<file path="src/rtl/i2c_pkg.sv">
// Shared types and constants for the I2C slave receive front end.
package i2c_pkg;

    localparam int FRAME_W     = 12;
    localparam int FR_START    = 0;
    localparam int FR_ACK      = 1;
    localparam int FR_DATA_LSB = 2;
    localparam int FR_NACK     = 10;
    localparam int FR_STOP     = 11;

    typedef enum logic [2:0] {
        IDLE,
        ADDR,
        ADDR_ACK,
        DATA,
        DATA_ACK,
        IGNORE
    } state_t;

    function automatic logic maj3(input logic a, input logic b, input logic c);
        return (a & b) | (a & c) | (b & c);
    endfunction

endpackage

</file>
<file path="src/rtl/i2c_frame_rx_pin_sync.sv">
// SCL/SDA synchroniser, edge pulses and START/STOP detection.
// With I2C_GLITCH_FILTER_EN each pin also passes a 3-sample majority filter.
module i2c_pin_sync
    import i2c_pkg::*;
(
    input  logic clk,
    input  logic rst_n,
    input  logic scl_i,
    input  logic sda_i,
    output logic sda_lvl,
    output logic scl_rise,
    output logic scl_fall,
    output logic start,
    output logic stop
);

    logic [1:0] scl_sync;
    logic [1:0] sda_sync;
    logic       scl_prev;
    logic       sda_prev;
    logic       scl_f;
    logic       sda_f;

    always_ff @(posedge clk) begin
        if (!rst_n) begin
            scl_sync <= 2'b11;
            sda_sync <= 2'b11;
            scl_prev <= 1'b1;
            sda_prev <= 1'b1;
        end else begin
            scl_sync <= {scl_sync[0], scl_i};
            sda_sync <= {sda_sync[0], sda_i};
            scl_prev <= scl_f;
            sda_prev <= sda_f;
        end
    end

`ifdef I2C_GLITCH_FILTER_EN
    logic [1:0] scl_hist;
    logic [1:0] sda_hist;

    always_ff @(posedge clk) begin
        if (!rst_n) begin
            scl_hist <= 2'b11;
            sda_hist <= 2'b11;
        end else begin
            scl_hist <= {scl_hist[0], scl_sync[1]};
            sda_hist <= {sda_hist[0], sda_sync[1]};
        end
    end

    assign scl_f = maj3(scl_sync[1], scl_hist[0], scl_hist[1]);
    assign sda_f = maj3(sda_sync[1], sda_hist[0], sda_hist[1]);
`else
    assign scl_f = scl_sync[1];
    assign sda_f = sda_sync[1];
`endif

    assign sda_lvl  = sda_f;
    assign scl_rise = scl_f & ~scl_prev;
    assign scl_fall = ~scl_f & scl_prev;
    // SDA edges only count as bus conditions while SCL is high
    assign start    = ~sda_f & sda_prev & scl_f;
    assign stop     = sda_f & ~sda_prev & scl_f;

endmodule

</file>
<file path="src/rtl/i2c_frame_rx.sv">
// I2C slave write receiver: address match, ACK generation and 12-bit frame output.
// Optional SCL/SDA glitch filter enabled by I2C_GLITCH_FILTER_EN.
//
// state    | meaning
// IDLE     | bus free, waiting for START
// ADDR     | shifting address + rw bit
// ADDR_ACK | driving address ACK until next SCL fall
// DATA     | shifting a data byte
// DATA_ACK | driving (or withholding) data ACK until next SCL fall
// IGNORE   | not addressed, waiting for START or STOP
module i2c_frame_rx
    import i2c_pkg::*;
#(
    parameter logic [6:0] DEV_ADDR  = 7'h01,
    parameter int         MAX_BYTES = 6,
    parameter int         FRAME_W   = i2c_pkg::FRAME_W
) (
    input  logic               clk,
    input  logic               rst_n,
    input  logic               scl_i,
    input  logic               sda_i,
    output logic               sda_oe,
    output logic [FRAME_W-1:0] frame_o,
    output logic               frame_valid,
    output logic [3:0]         addr_o,
    output logic               busy,
    output logic [2:0]         byte_cnt
);

    localparam logic [2:0] MAX_B = 3'(MAX_BYTES);

    logic sda_lvl, scl_rise, scl_fall, start, stop;

    i2c_pin_sync u_pin_sync (
        .clk      (clk),
        .rst_n    (rst_n),
        .scl_i    (scl_i),
        .sda_i    (sda_i),
        .sda_lvl  (sda_lvl),
        .scl_rise (scl_rise),
        .scl_fall (scl_fall),
        .start    (start),
        .stop     (stop)
    );

    state_t             state, state_d;
    logic [7:0]         shift, shift_d;
    logic [3:0]         bit_cnt, bit_cnt_d;
    logic               ack_flag, ack_flag_d;
    logic               frame_pend, frame_pend_d;
    logic               stop_pend, stop_pend_d;
    logic               sda_oe_d, frame_valid_d, busy_d;
    logic [FRAME_W-1:0] frame_d;
    logic [3:0]         addr_d;
    logic [2:0]         byte_cnt_d;

    always_ff @(posedge clk) begin
        if (!rst_n) begin
            state       <= IDLE;
            shift       <= '0;
            bit_cnt     <= '0;
            ack_flag    <= 1'b0;
            frame_pend  <= 1'b0;
            stop_pend   <= 1'b0;
            sda_oe      <= 1'b0;
            frame_o     <= '0;
            frame_valid <= 1'b0;
            addr_o      <= '0;
            busy        <= 1'b0;
            byte_cnt    <= '0;
        end else begin
            state       <= state_d;
            shift       <= shift_d;
            bit_cnt     <= bit_cnt_d;
            ack_flag    <= ack_flag_d;
            frame_pend  <= frame_pend_d;
            stop_pend   <= stop_pend_d;
            sda_oe      <= sda_oe_d;
            frame_o     <= frame_d;
            frame_valid <= frame_valid_d;
            addr_o      <= addr_d;
            busy        <= busy_d;
            byte_cnt    <= byte_cnt_d;
        end
    end

    always_comb begin
        state_d       = state;
        shift_d       = shift;
        bit_cnt_d     = bit_cnt;
        ack_flag_d    = ack_flag;
        frame_pend_d  = frame_pend;
        stop_pend_d   = stop_pend;
        sda_oe_d      = sda_oe;
        frame_d       = frame_o;
        frame_valid_d = 1'b0;
        addr_d        = addr_o;
        busy_d        = busy;
        byte_cnt_d    = byte_cnt;

        // A pending data frame always goes out before a pending stop frame
        if (frame_pend) begin
            frame_valid_d              = 1'b1;
            frame_pend_d               = 1'b0;
            frame_d                    = '0;
            frame_d[FR_START]          = 1'b1;
            frame_d[FR_ACK]            = ack_flag;
            frame_d[FR_DATA_LSB +: 8]  = shift;
            frame_d[FR_NACK]           = ~ack_flag;
            if (ack_flag && byte_cnt < MAX_B)
                byte_cnt_d = byte_cnt + 3'd1;
        end else if (stop_pend) begin
            frame_valid_d    = 1'b1;
            stop_pend_d      = 1'b0;
            frame_d          = '0;
            frame_d[FR_STOP] = 1'b1;
        end

        if (start) begin
            state_d    = ADDR;
            busy_d     = 1'b1;
            byte_cnt_d = '0;
            bit_cnt_d  = '0;
            sda_oe_d   = 1'b0;
            addr_d     = '0;
        end else if (stop) begin
            state_d   = IDLE;
            busy_d    = 1'b0;
            sda_oe_d  = 1'b0;
            addr_d    = '0;
            bit_cnt_d = '0;
            if (state inside {ADDR, ADDR_ACK, DATA, DATA_ACK} &&
                (byte_cnt != 3'd0 || (frame_pend && ack_flag)))
                stop_pend_d = 1'b1;
        end else begin
            case (state)
                ADDR, DATA: begin
                    if (scl_rise && bit_cnt < 4'd8) begin
                        shift_d   = {shift[6:0], sda_lvl};
                        bit_cnt_d = bit_cnt + 4'd1;
                    end else if (scl_fall && bit_cnt == 4'd8) begin
                        bit_cnt_d = '0;
                        if (state == ADDR) begin
                            if (shift[7:1] == DEV_ADDR && !shift[0]) begin
                                sda_oe_d = 1'b1;
                                addr_d   = DEV_ADDR[3:0];
                                state_d  = ADDR_ACK;
                            end else begin
                                sda_oe_d = 1'b0;
                                state_d  = IGNORE;
                            end
                        end else begin
                            ack_flag_d = (byte_cnt < MAX_B);
                            sda_oe_d   = (byte_cnt < MAX_B);
                            state_d    = DATA_ACK;
                        end
                    end
                end
                ADDR_ACK: begin
                    if (scl_fall) begin
                        sda_oe_d = 1'b0;
                        state_d  = DATA;
                    end
                end
                DATA_ACK: begin
                    if (scl_fall) begin
                        sda_oe_d     = 1'b0;
                        frame_pend_d = 1'b1;
                        state_d      = DATA;
                    end
                end
                IGNORE:  sda_oe_d = 1'b0;
                default: ;
            endcase
        end
    end

endmodule

</file>
<file path="config.mk">
export PLATFORM = ihp-sg13g2
export DESIGN_NAME = i2c_frame_rx
export DESIGN_NICKNAME = d
export VERILOG_FILES = /design/src/rtl/i2c_pkg.sv /design/src/rtl/i2c_frame_rx_pin_sync.sv /design/src/rtl/i2c_frame_rx.sv
export SDC_FILE = /design/constraint.sdc
export NUM_CORES = 1
export LEC_CHECK = 0
export ABC_CLOCK_PERIOD_IN_PS = 3000
export BUFFER_PORTS_ARGS = -buffer_cell sg13g2_buf_2
export CORE_ASPECT_RATIO = 0.8
export CORE_UTILIZATION = 41
export CTS_CLUSTER_SIZE = 8
export DETAILED_ROUTE_END_ITERATION = 16
export SLEW_MARGIN = 20
export SYNTH_ARGS = -nofsm -noshare
export SYNTH_HDL_FRONTEND = slang
export SYNTH_SLANG_ARGS = --single-unit
</file>
<file path="constraint.sdc">
create_clock -name clk -period 3 [get_ports clk]
set_input_delay 0.3 -clock clk [delete_from_list [all_inputs] [get_ports clk]]
set_output_delay 0.3 -clock clk [all_outputs]
set_load 0.01 [all_outputs]
</file>
==> results of run 1 <==
-- power by group --
part / internal, mW / total (mW) / switching (mW)
logic: 0.00708 / 0.0255 / 0.0184
clock network: 0.115 / 0.242 / 0.127
registers: 0.770 / 0.773 / 0.00268
-- layout by cell type, fill, tap and decap left out, types with 7 or more instances in the layout --
| master | n |
|---|---|
| sg13g2_tiehi | 43 |
| sg13g2_nor2_1 | 17 |
| sg13g2_buf_1 | 7 |
| sg13g2_nor3_1 | 10 |
| sg13g2_mux2_1 | 8 |
| sg13g2_nand2b_1 | 14 |
| sg13g2_a21oi_1 | 25 |
| sg13g2_nand2_1 | 15 |
| sg13g2_and2_1 | 8 |
| sg13g2_nand3_1 | 10 |
| sg13g2_inv_1 | 16 |
| sg13g2_buf_2 | 22 |
| sg13g2_dfrbpq_1 | 43 |
| sg13g2_buf_4 | 9 |
-- Yosys cell counts (2+ instances only) --
| master | number | area share |
|---|---|---|
| sg13g2_nand2_1 | 15 | 0.031 |
| sg13g2_nor2_1 | 17 | 0.035 |
| sg13g2_xor2_1 | 3 | 0.012 |
| sg13g2_a22oi_1 | 3 | 0.0091 |
| sg13g2_nor3_1 | 10 | 0.025 |
| sg13g2_inv_1 | 11 | 0.017 |
| sg13g2_nand4_1 | 2 | 0.0061 |
| sg13g2_or2_1 | 2 | 0.0051 |
| sg13g2_buf_1 | 9 | 0.018 |
| sg13g2_nand3_1 | 10 | 0.025 |
| sg13g2_nor4_1 | 2 | 0.0061 |
| sg13g2_a221oi_1 | 3 | 0.012 |
| sg13g2_nor2b_1 | 2 | 0.0051 |
| sg13g2_and2_1 | 8 | 0.020 |
| sg13g2_nand2b_1 | 14 | 0.036 |
| sg13g2_a21oi_1 | 25 | 0.064 |
| sg13g2_o21ai_1 | 3 | 0.0076 |
| sg13g2_nor4_2 | 2 | 0.012 |
| sg13g2_mux2_1 | 8 | 0.041 |
| sg13g2_dfrbpq_1 | 43 | 0.59 |
-- layout make-up --
class,instances,area (um2)
tie,46,334
clock inverter,5,27.2
timing repair buffer,29,250
inverter,11,59.9
multi-input combinational,134,1320
sequential,43,2110
fill,485,4000
clock buffer,9,131
-- registers in the layout, indices dropped and copies added, names as in the netlist, 2 cells and up --
signal and count:
bit_cnt 4, u_pin_sync.sda_sync 2, shift 8, byte_cnt 3
state 3, frame_o 12, u_pin_sync.scl_sync 2
-- kinds of logic after synthesis --
| family | Yosys count | synth area share |
|---|---|---|
| AND/OR/NAND/NOR | 88 | 0.221 |
| flip-flops | 43 | 0.590 |
| AO/OA/AOI/OAI | 34 | 0.0925 |
| buffers and inverters | 20 | 0.0351 |
| multiplexers | 8 | 0.0407 |
| XOR/XNOR | 4 | 0.0163 |
| other | 2 | 0.00407 |
-- per-layer routing --
layer,global-route usage,part of all wire,vias to the layer above
Metal5,0,0,-
Metal4,0,0.012,0
Metal3,0.0841,0.48,16
Metal2,0.111,0.51,636
Metal1,-,-,815
-- stage by stage --
step	hold slack (ns)	utilization	power (mW)
2_1_floorplan	0.253	-	0.801
3_3_place_gp	0.255	0.495	0.807
3_5_place_dp	0.258	0.495	0.807
4_1_cts	0.218	0.514	1.05
5_1_grt	0.205	0.514	1.08
6_report	0.228	0.514	1.04
-- critical path, stage by stage, from the launching register on --
cell             delay (ns)
sg13g2_dfrbpq_1        0.24
sg13g2_nand2b_2        0.18
sg13g2_nor4_2          0.25
sg13g2_nand2_2         0.24
sg13g2_mux2_1          0.19
sg13g2_and2_1          0.09
-- worst max-delay path by stage --
stage                     slack [ns]  cells past startpoint               endpoint                  start
after floorplan                 1.91                      5  shift[1]$_SDFFE_PN0P_  state[2]$_SDFFE_PP0P_
after global placement          1.78                      5  shift[4]$_SDFFE_PN0P_  state[2]$_SDFFE_PP0P_
after global routing            1.60                      5  shift[0]$_SDFFE_PN0P_  state[2]$_SDFFE_PP0P_
final                           1.71                      5  shift[4]$_SDFFE_PN0P_  state[2]$_SDFFE_PP0P_
after detailed placement        1.75                      5  shift[4]$_SDFFE_PN0P_  state[2]$_SDFFE_PP0P_
after CTS                       1.71                      5  shift[4]$_SDFFE_PN0P_  state[2]$_SDFFE_PP0P_
==> implementation parameters, run 1 <==
Parameter                              Value

Drt
  Routed length on Metal3 ... 2590 um
  Metal4 routed wirelength ... 63 um
  Metal2 WL ... 2720 um
  Wirelength, routed ... 5380 um
  Via-to-Cell Ratio ... 5.30
  Iteration-0 DRC count of the detailed router ... 47
  Routed wire length per instance ... 19.4 um
  DR DRC count ... 0
  Via total after detailed routing ... 1467
  Number of optimization iterations in the first detailed-route pass ... 4
  Antenna violation net count after detailed routing ... 0

Global routing
  Global-route total usage across every layer ... 0.0481
  Wire length of the first global-routing pass ... 8870 um
  Pin count of the biggest net entering global routing ... 9
  Via count of the first global-routing pass ... 1537
  Grt ovf ... 0
  Initial antenna violation count ... 0

Pwr
  Power per unit of standard cell area ... 246 mW/mm2
  Maximum ir drop on the vdd rail ... 1.99 mV
  Leakage Power ... 263 nW

Timing
  Largest clock skew in the final design ... 0.00379 ns
  Total negative setup slack ... 0 ns
  Relative slew slack ... 0.877
  Ratio of final minimum period to clock period ... 0.429
  Unrepaired setup endpoints after global routing ... no
  Fmax achieved ... 776 MHz
  Total setup violations reported at the end of the flow ... 0
  Worst slew pin tran ... 0.308 ns
  Pins over their fanout limit ... 0
  Number of failing hold endpoints at the final stage ... 0
  Minimum setup slack in the final design ... 1.71 ns
  Time the worst path needs with I/O delays and setup ... 1.29 ns
  Number of pins with negative max-slew slack in the final report ... 0

Worst setup path
  Reg2reg path depth ... 5
  Required time reported for the critical path endpoint ... 3.11 ns
  Arrival time of data at the critical path endpoint ... 1.40 ns
  Origin of the critical flop-to-flop path ... state[2]$_SDFFE_PP0P_
  Crit path kind ... reg -> reg
  Reg2Reg Setup Slack ... 1.71 ns
  Kind of start point of the critical path ... flop
  Terminus of the critical flop-to-flop path ... shift[4]$_SDFFE_PN0P_
  Worst Path Max Fanout ... 8
  Crit end category ... flop

Floorplan
  Number of primary I/O pins ... 26
  Total number of placement rows ... 21
  Horiz. Die Dim ... 139 um
  Starting density of the core ... 0.434
  Std-Cell Core Area ... 0.00823 mm2
  Total Die Area ... 0.0165 mm2
  Taps Inserted ... 0
  Die boundary height ... 118 um

Synthesis
  Flip-flop cell with the highest count after synthesis ... sg13g2_dfrbpq_1
  Sequential area share after synthesis ... 0.590
  Count of yosys warnings during synthesis ... 1
  Combined area of all synthesized cells ... 0.00357 mm2
  Flip-flop and latch count after synthesis ... 43
  Synth cell types ... 27
  Number of instances in the synthesized netlist ... 199
  Post-synthesis area per instance ... 17.9 um2

Layout
  Final cell count without fillers ... 277
  Fraction of final layout cells with drive strength greater than 1 ... 0.130
  Total inserted antenna cells ... 0
  Net count of the finished layout ... 278
  Synth-to-layout area growth ... 18.6%
  Area of all placed cells without fillers ... 0.00423 mm2

Clock tree
  Count of H-tree levels built during CTS ... 3
  Clk slew on worst S/H paths ... 0.05 ns
  # clock sinks ... 43
  Post-cts sizing count ... 0
  Hold-fix buffers at CTS ... 0
  Worst-case clock buffer depth ... 2
  Buffer type at the clock tree root ... sg13g2_buf_4
  Clock latency of the later-clocked register in the worst-skew pair ... 0.23 ns
  Post-CTS repair timing setup buffer count ... 0
  Clock tree from TritonCTS ... done
  CTS Buf Count ... 9

Hold path
  Number of cells on the worst hold path ... 2
  Min-delay src ... scl_i
  Worst Hold End ... u_pin_sync.scl_sync[0]$_SDFF_PN1_
  Classification of the worst-slack hold path ... in -> reg

Place
  Count of input and output buffers ... 22
  Final weighted congestion in routability-driven placement ... 0.477
  Cell count after placement ... 263
  Post-detail-place hpwl ... 4160 um
  DP Worst Slack ... 1.75 ns
  Standard cell area after detailed placement ... 0.00407 mm2

Flow run
  Number of violations of the max-capacitance limit ... 0

Status
  Run status ... complete, no violations
Power figures use the tool's default switching activity.
==> run 2: changes to the inputs <==
--- a/config.mk
+++ b/config.mk
@@ -5,7 +5,7 @@
 export SDC_FILE = /design/constraint.sdc
 export NUM_CORES = 1
 export LEC_CHECK = 0
-export ABC_CLOCK_PERIOD_IN_PS = 3000
+export ABC_CLOCK_PERIOD_IN_PS = 1100
 export BUFFER_PORTS_ARGS = -buffer_cell sg13g2_buf_2
 export CORE_ASPECT_RATIO = 0.8
 export CORE_UTILIZATION = 41
==> constraint.sdc (replaced) <==
create_clock -name clk -period 1.1 [get_ports clk]
set_input_delay 0.11 -clock clk [delete_from_list [all_inputs] [get_ports clk]]
set_output_delay 0.11 -clock clk [all_outputs]
set_load 0.01 [all_outputs]
==> run 2 against run 1 <==
Effect of this change: clock skew grew 0.0023 ns; combinational power rose to 3.0 times the previous value; critical path depth up 1; register-to-register slack worse by 1.6 ns; first-iteration DRC count fell by 11%; cell area increased by 3.5%; hold slack got worse by 0.19 ns; via count rose by 0.14%; setup slack worse by 1.6 ns; sequential share of layout area down 1.7 points; die area unchanged; flip-flop and latch count unchanged; critical path type unchanged; critical endpoint is now sda_oe$_SDFFE_PP0P_; largest power group unchanged.
==> implementation parameters, run 2 (synthesized netlist as in run 1, its figures left out) <==
Parameter                              Value

Global routing
  Pin count of the biggest net entering global routing ... 9
  Initial antenna violation count ... 0
  Grt ovf ... 0
  Global-route total usage across every layer ... 0.0483
  Wire length of the first global-routing pass ... 8850 um
  Via count of the first global-routing pass ... 1549

Layout
  Synth-to-layout area growth ... 22.7%
  Max FFs per register ... 12
  Largest registers ... frame_o: 12 flops, shift: 8 flops, bit_cnt: 4 flops
  Net count of the finished layout ... 293
  Area of all placed cells without fillers ... 0.00438 mm2
  Fin util ... 0.532
  Fraction of final layout cells with drive strength greater than 1 ... 0.144
  Top reg by flops ... frame_o
  Most frequent cells in the layout ... sg13g2_dfrbpq_1, sg13g2_tiehi, sg13g2_a21oi_1, sg13g2_buf_2, sg13g2_buf_1
  Total inserted antenna cells ... 0
  Final cell count without fillers ... 292

Timing
  Total setup violations reported at the end of the flow ... 0
  Time the worst path needs with I/O delays and setup ... 1.02 ns
  Number of pins with negative max-slew slack in the final report ... 0
  Total negative setup slack ... 0 ns
  Minimum setup slack in the final design ... 0.0843 ns
  Ratio of final minimum period to clock period ... 0.923
  Number of failing hold endpoints at the final stage ... 0
  Fmax achieved ... 985 MHz
  Relative slew slack ... 0.918
  Worst slew pin tran ... 0.205 ns
  Largest clock skew in the final design ... 0.00608 ns
  Pins over their fanout limit ... 0
  Unrepaired setup endpoints after global routing ... no
  Tightest hold margin ... 0.0399 ns

Floorplan
  Taps Inserted ... 0
  Starting density of the core ... 0.434
  Total number of placement rows ... 21
  Number of primary I/O pins ... 26
  Die boundary height ... 118 um
  Std-Cell Core Area ... 0.00823 mm2
  Total Die Area ... 0.0165 mm2
  Horiz. Die Dim ... 139 um

Clock tree
  Count of H-tree levels built during CTS ... 3
  Clock latency of the later-clocked register in the worst-skew pair ... 0.23 ns
  Worst-case clock buffer depth ... 2
  # clock sinks ... 43
  CTS Buf Count ... 9
  Clock tree from TritonCTS ... done
  Clk slew on worst S/H paths ... 0.04 ns
  Hold-fix buffers at CTS ... 0
  Buffer type at the clock tree root ... sg13g2_buf_4

Drt
  Via-to-Cell Ratio ... 5.03
  Number of optimization iterations in the first detailed-route pass ... 4
  Iteration-0 DRC count of the detailed router ... 42
  Metal4 routed wirelength ... 52 um
  Metal2 WL ... 2750 um
  Routed length on Metal3 ... 2600 um
  Antenna violation net count after detailed routing ... 0
  DR DRC count ... 0
  Routed wire length per instance ... 18.5 um
  Via total after detailed routing ... 1469
  Wirelength, routed ... 5410 um

Place
  Post-detail-place hpwl ... 4190 um
  Final weighted congestion in routability-driven placement ... 0.468
  Count of input and output buffers ... 22
  Standard cell area after detailed placement ... 0.00415 mm2
  DP Worst Slack ... 0.0550 ns
  Cell count after placement ... 274

Worst setup path
  Worst Path Max Fanout ... 4
  Crit path kind ... reg -> reg
  Crit end category ... flop
  Kind of start point of the critical path ... flop
  Arrival time of data at the critical path endpoint ... 1.13 ns
  Required time reported for the critical path endpoint ... 1.21 ns

Pwr
  Portion of total power attributed to the clock network ... 0.232
  Switching pwr ... 0.401 mW
  PnR Total Power ... 2.84 mW
  Maximum ir drop on the vdd rail ... 4.60 mV
  Fraction of power consumed by sequential logic ... 0.742
  Power per unit of standard cell area ... 648 mW/mm2
  Cell-internal power ... 2.44 mW
  Leakage Power ... 257 nW
  Combinational group share of total power ... 0.027
  Proportion of total power due to net switching ... 0.141

Flow run
  Number of violations of the max-capacitance limit ... 0

Status
  Run status ... complete, no violations

Hold path
  Classification of the worst-slack hold path ... in -> reg
-- run 2: worst max-delay path: stages, from the launching register on --
cell             delay [ns]
sg13g2_dfrbpq_1        0.21
sg13g2_nor4_2          0.14
sg13g2_nand4_1         0.17
sg13g2_buf_1           0.12
sg13g2_a21oi_1         0.08
sg13g2_mux2_1          0.10
sg13g2_nor2b_1         0.08
-- run 2: worst paths after layout --
| kind | depth (start not counted) | slack [ns] | startpoint | end |
|---|---|---|---|---|
| worst max-delay path | 6 | 0.08 | shift[6]$_SDFFE_PN0P_ | sda_oe$_SDFFE_PP0P_ |
| worst min-delay path | 2 | 0.04 | scl_i | u_pin_sync.scl_sync[0]$_SDFF_PN1_ |
| worst max register to register | 6 | 0.08 | shift[6]$_SDFFE_PN0P_ | sda_oe$_SDFFE_PP0P_ |
| worst min register to register | 1 | 0.27 | u_pin_sync.scl_sync[0]$_SDFF_PN1_ | u_pin_sync.scl_sync[1]$_SDFF_PN1_ |
-- run 2: power groups by stage --
| stage | clock network (mW) | registers [mW] | logic, mW |
|---|---|---|---|
| 4_1_cts | 0.678 | 2.10 | 0.0735 |
| 2_1_floorplan | 0 | 2.13 | 0.0517 |
| 3_5_place_dp | 0 | 2.13 | 0.0732 |
| 6_report | 0.658 | 2.10 | 0.0753 |
| 5_1_grt | 0.741 | 2.10 | 0.0867 |
| 3_3_place_gp | 0 | 2.13 | 0.0726 |
-- run 2: layout make-up --
class	count	area [um2]
clock buffer	9	131
fill	475	3850
multi-input combinational	134	1340
clock inverter	5	27.2
tie	46	334
timing repair buffer	44	381
inverter	11	59.9
sequential	43	2110
-- run 2: per-layer routing --
| layer | share of wire | track usage |
|---|---|---|
| Metal2 | 0.51 | 0.111 |
| Metal3 | 0.48 | 0.0851 |
| Metal4 | 0.0096 | 0 |
| Metal5 | 0 | 0 |
-- run 2: timing repair --
item	4_1_cts	5_1_grt
setup buffers	0	4
endpoints found under the hold margin	0	0
resized for setup	0	4
endpoints found under the setup margin	0	14
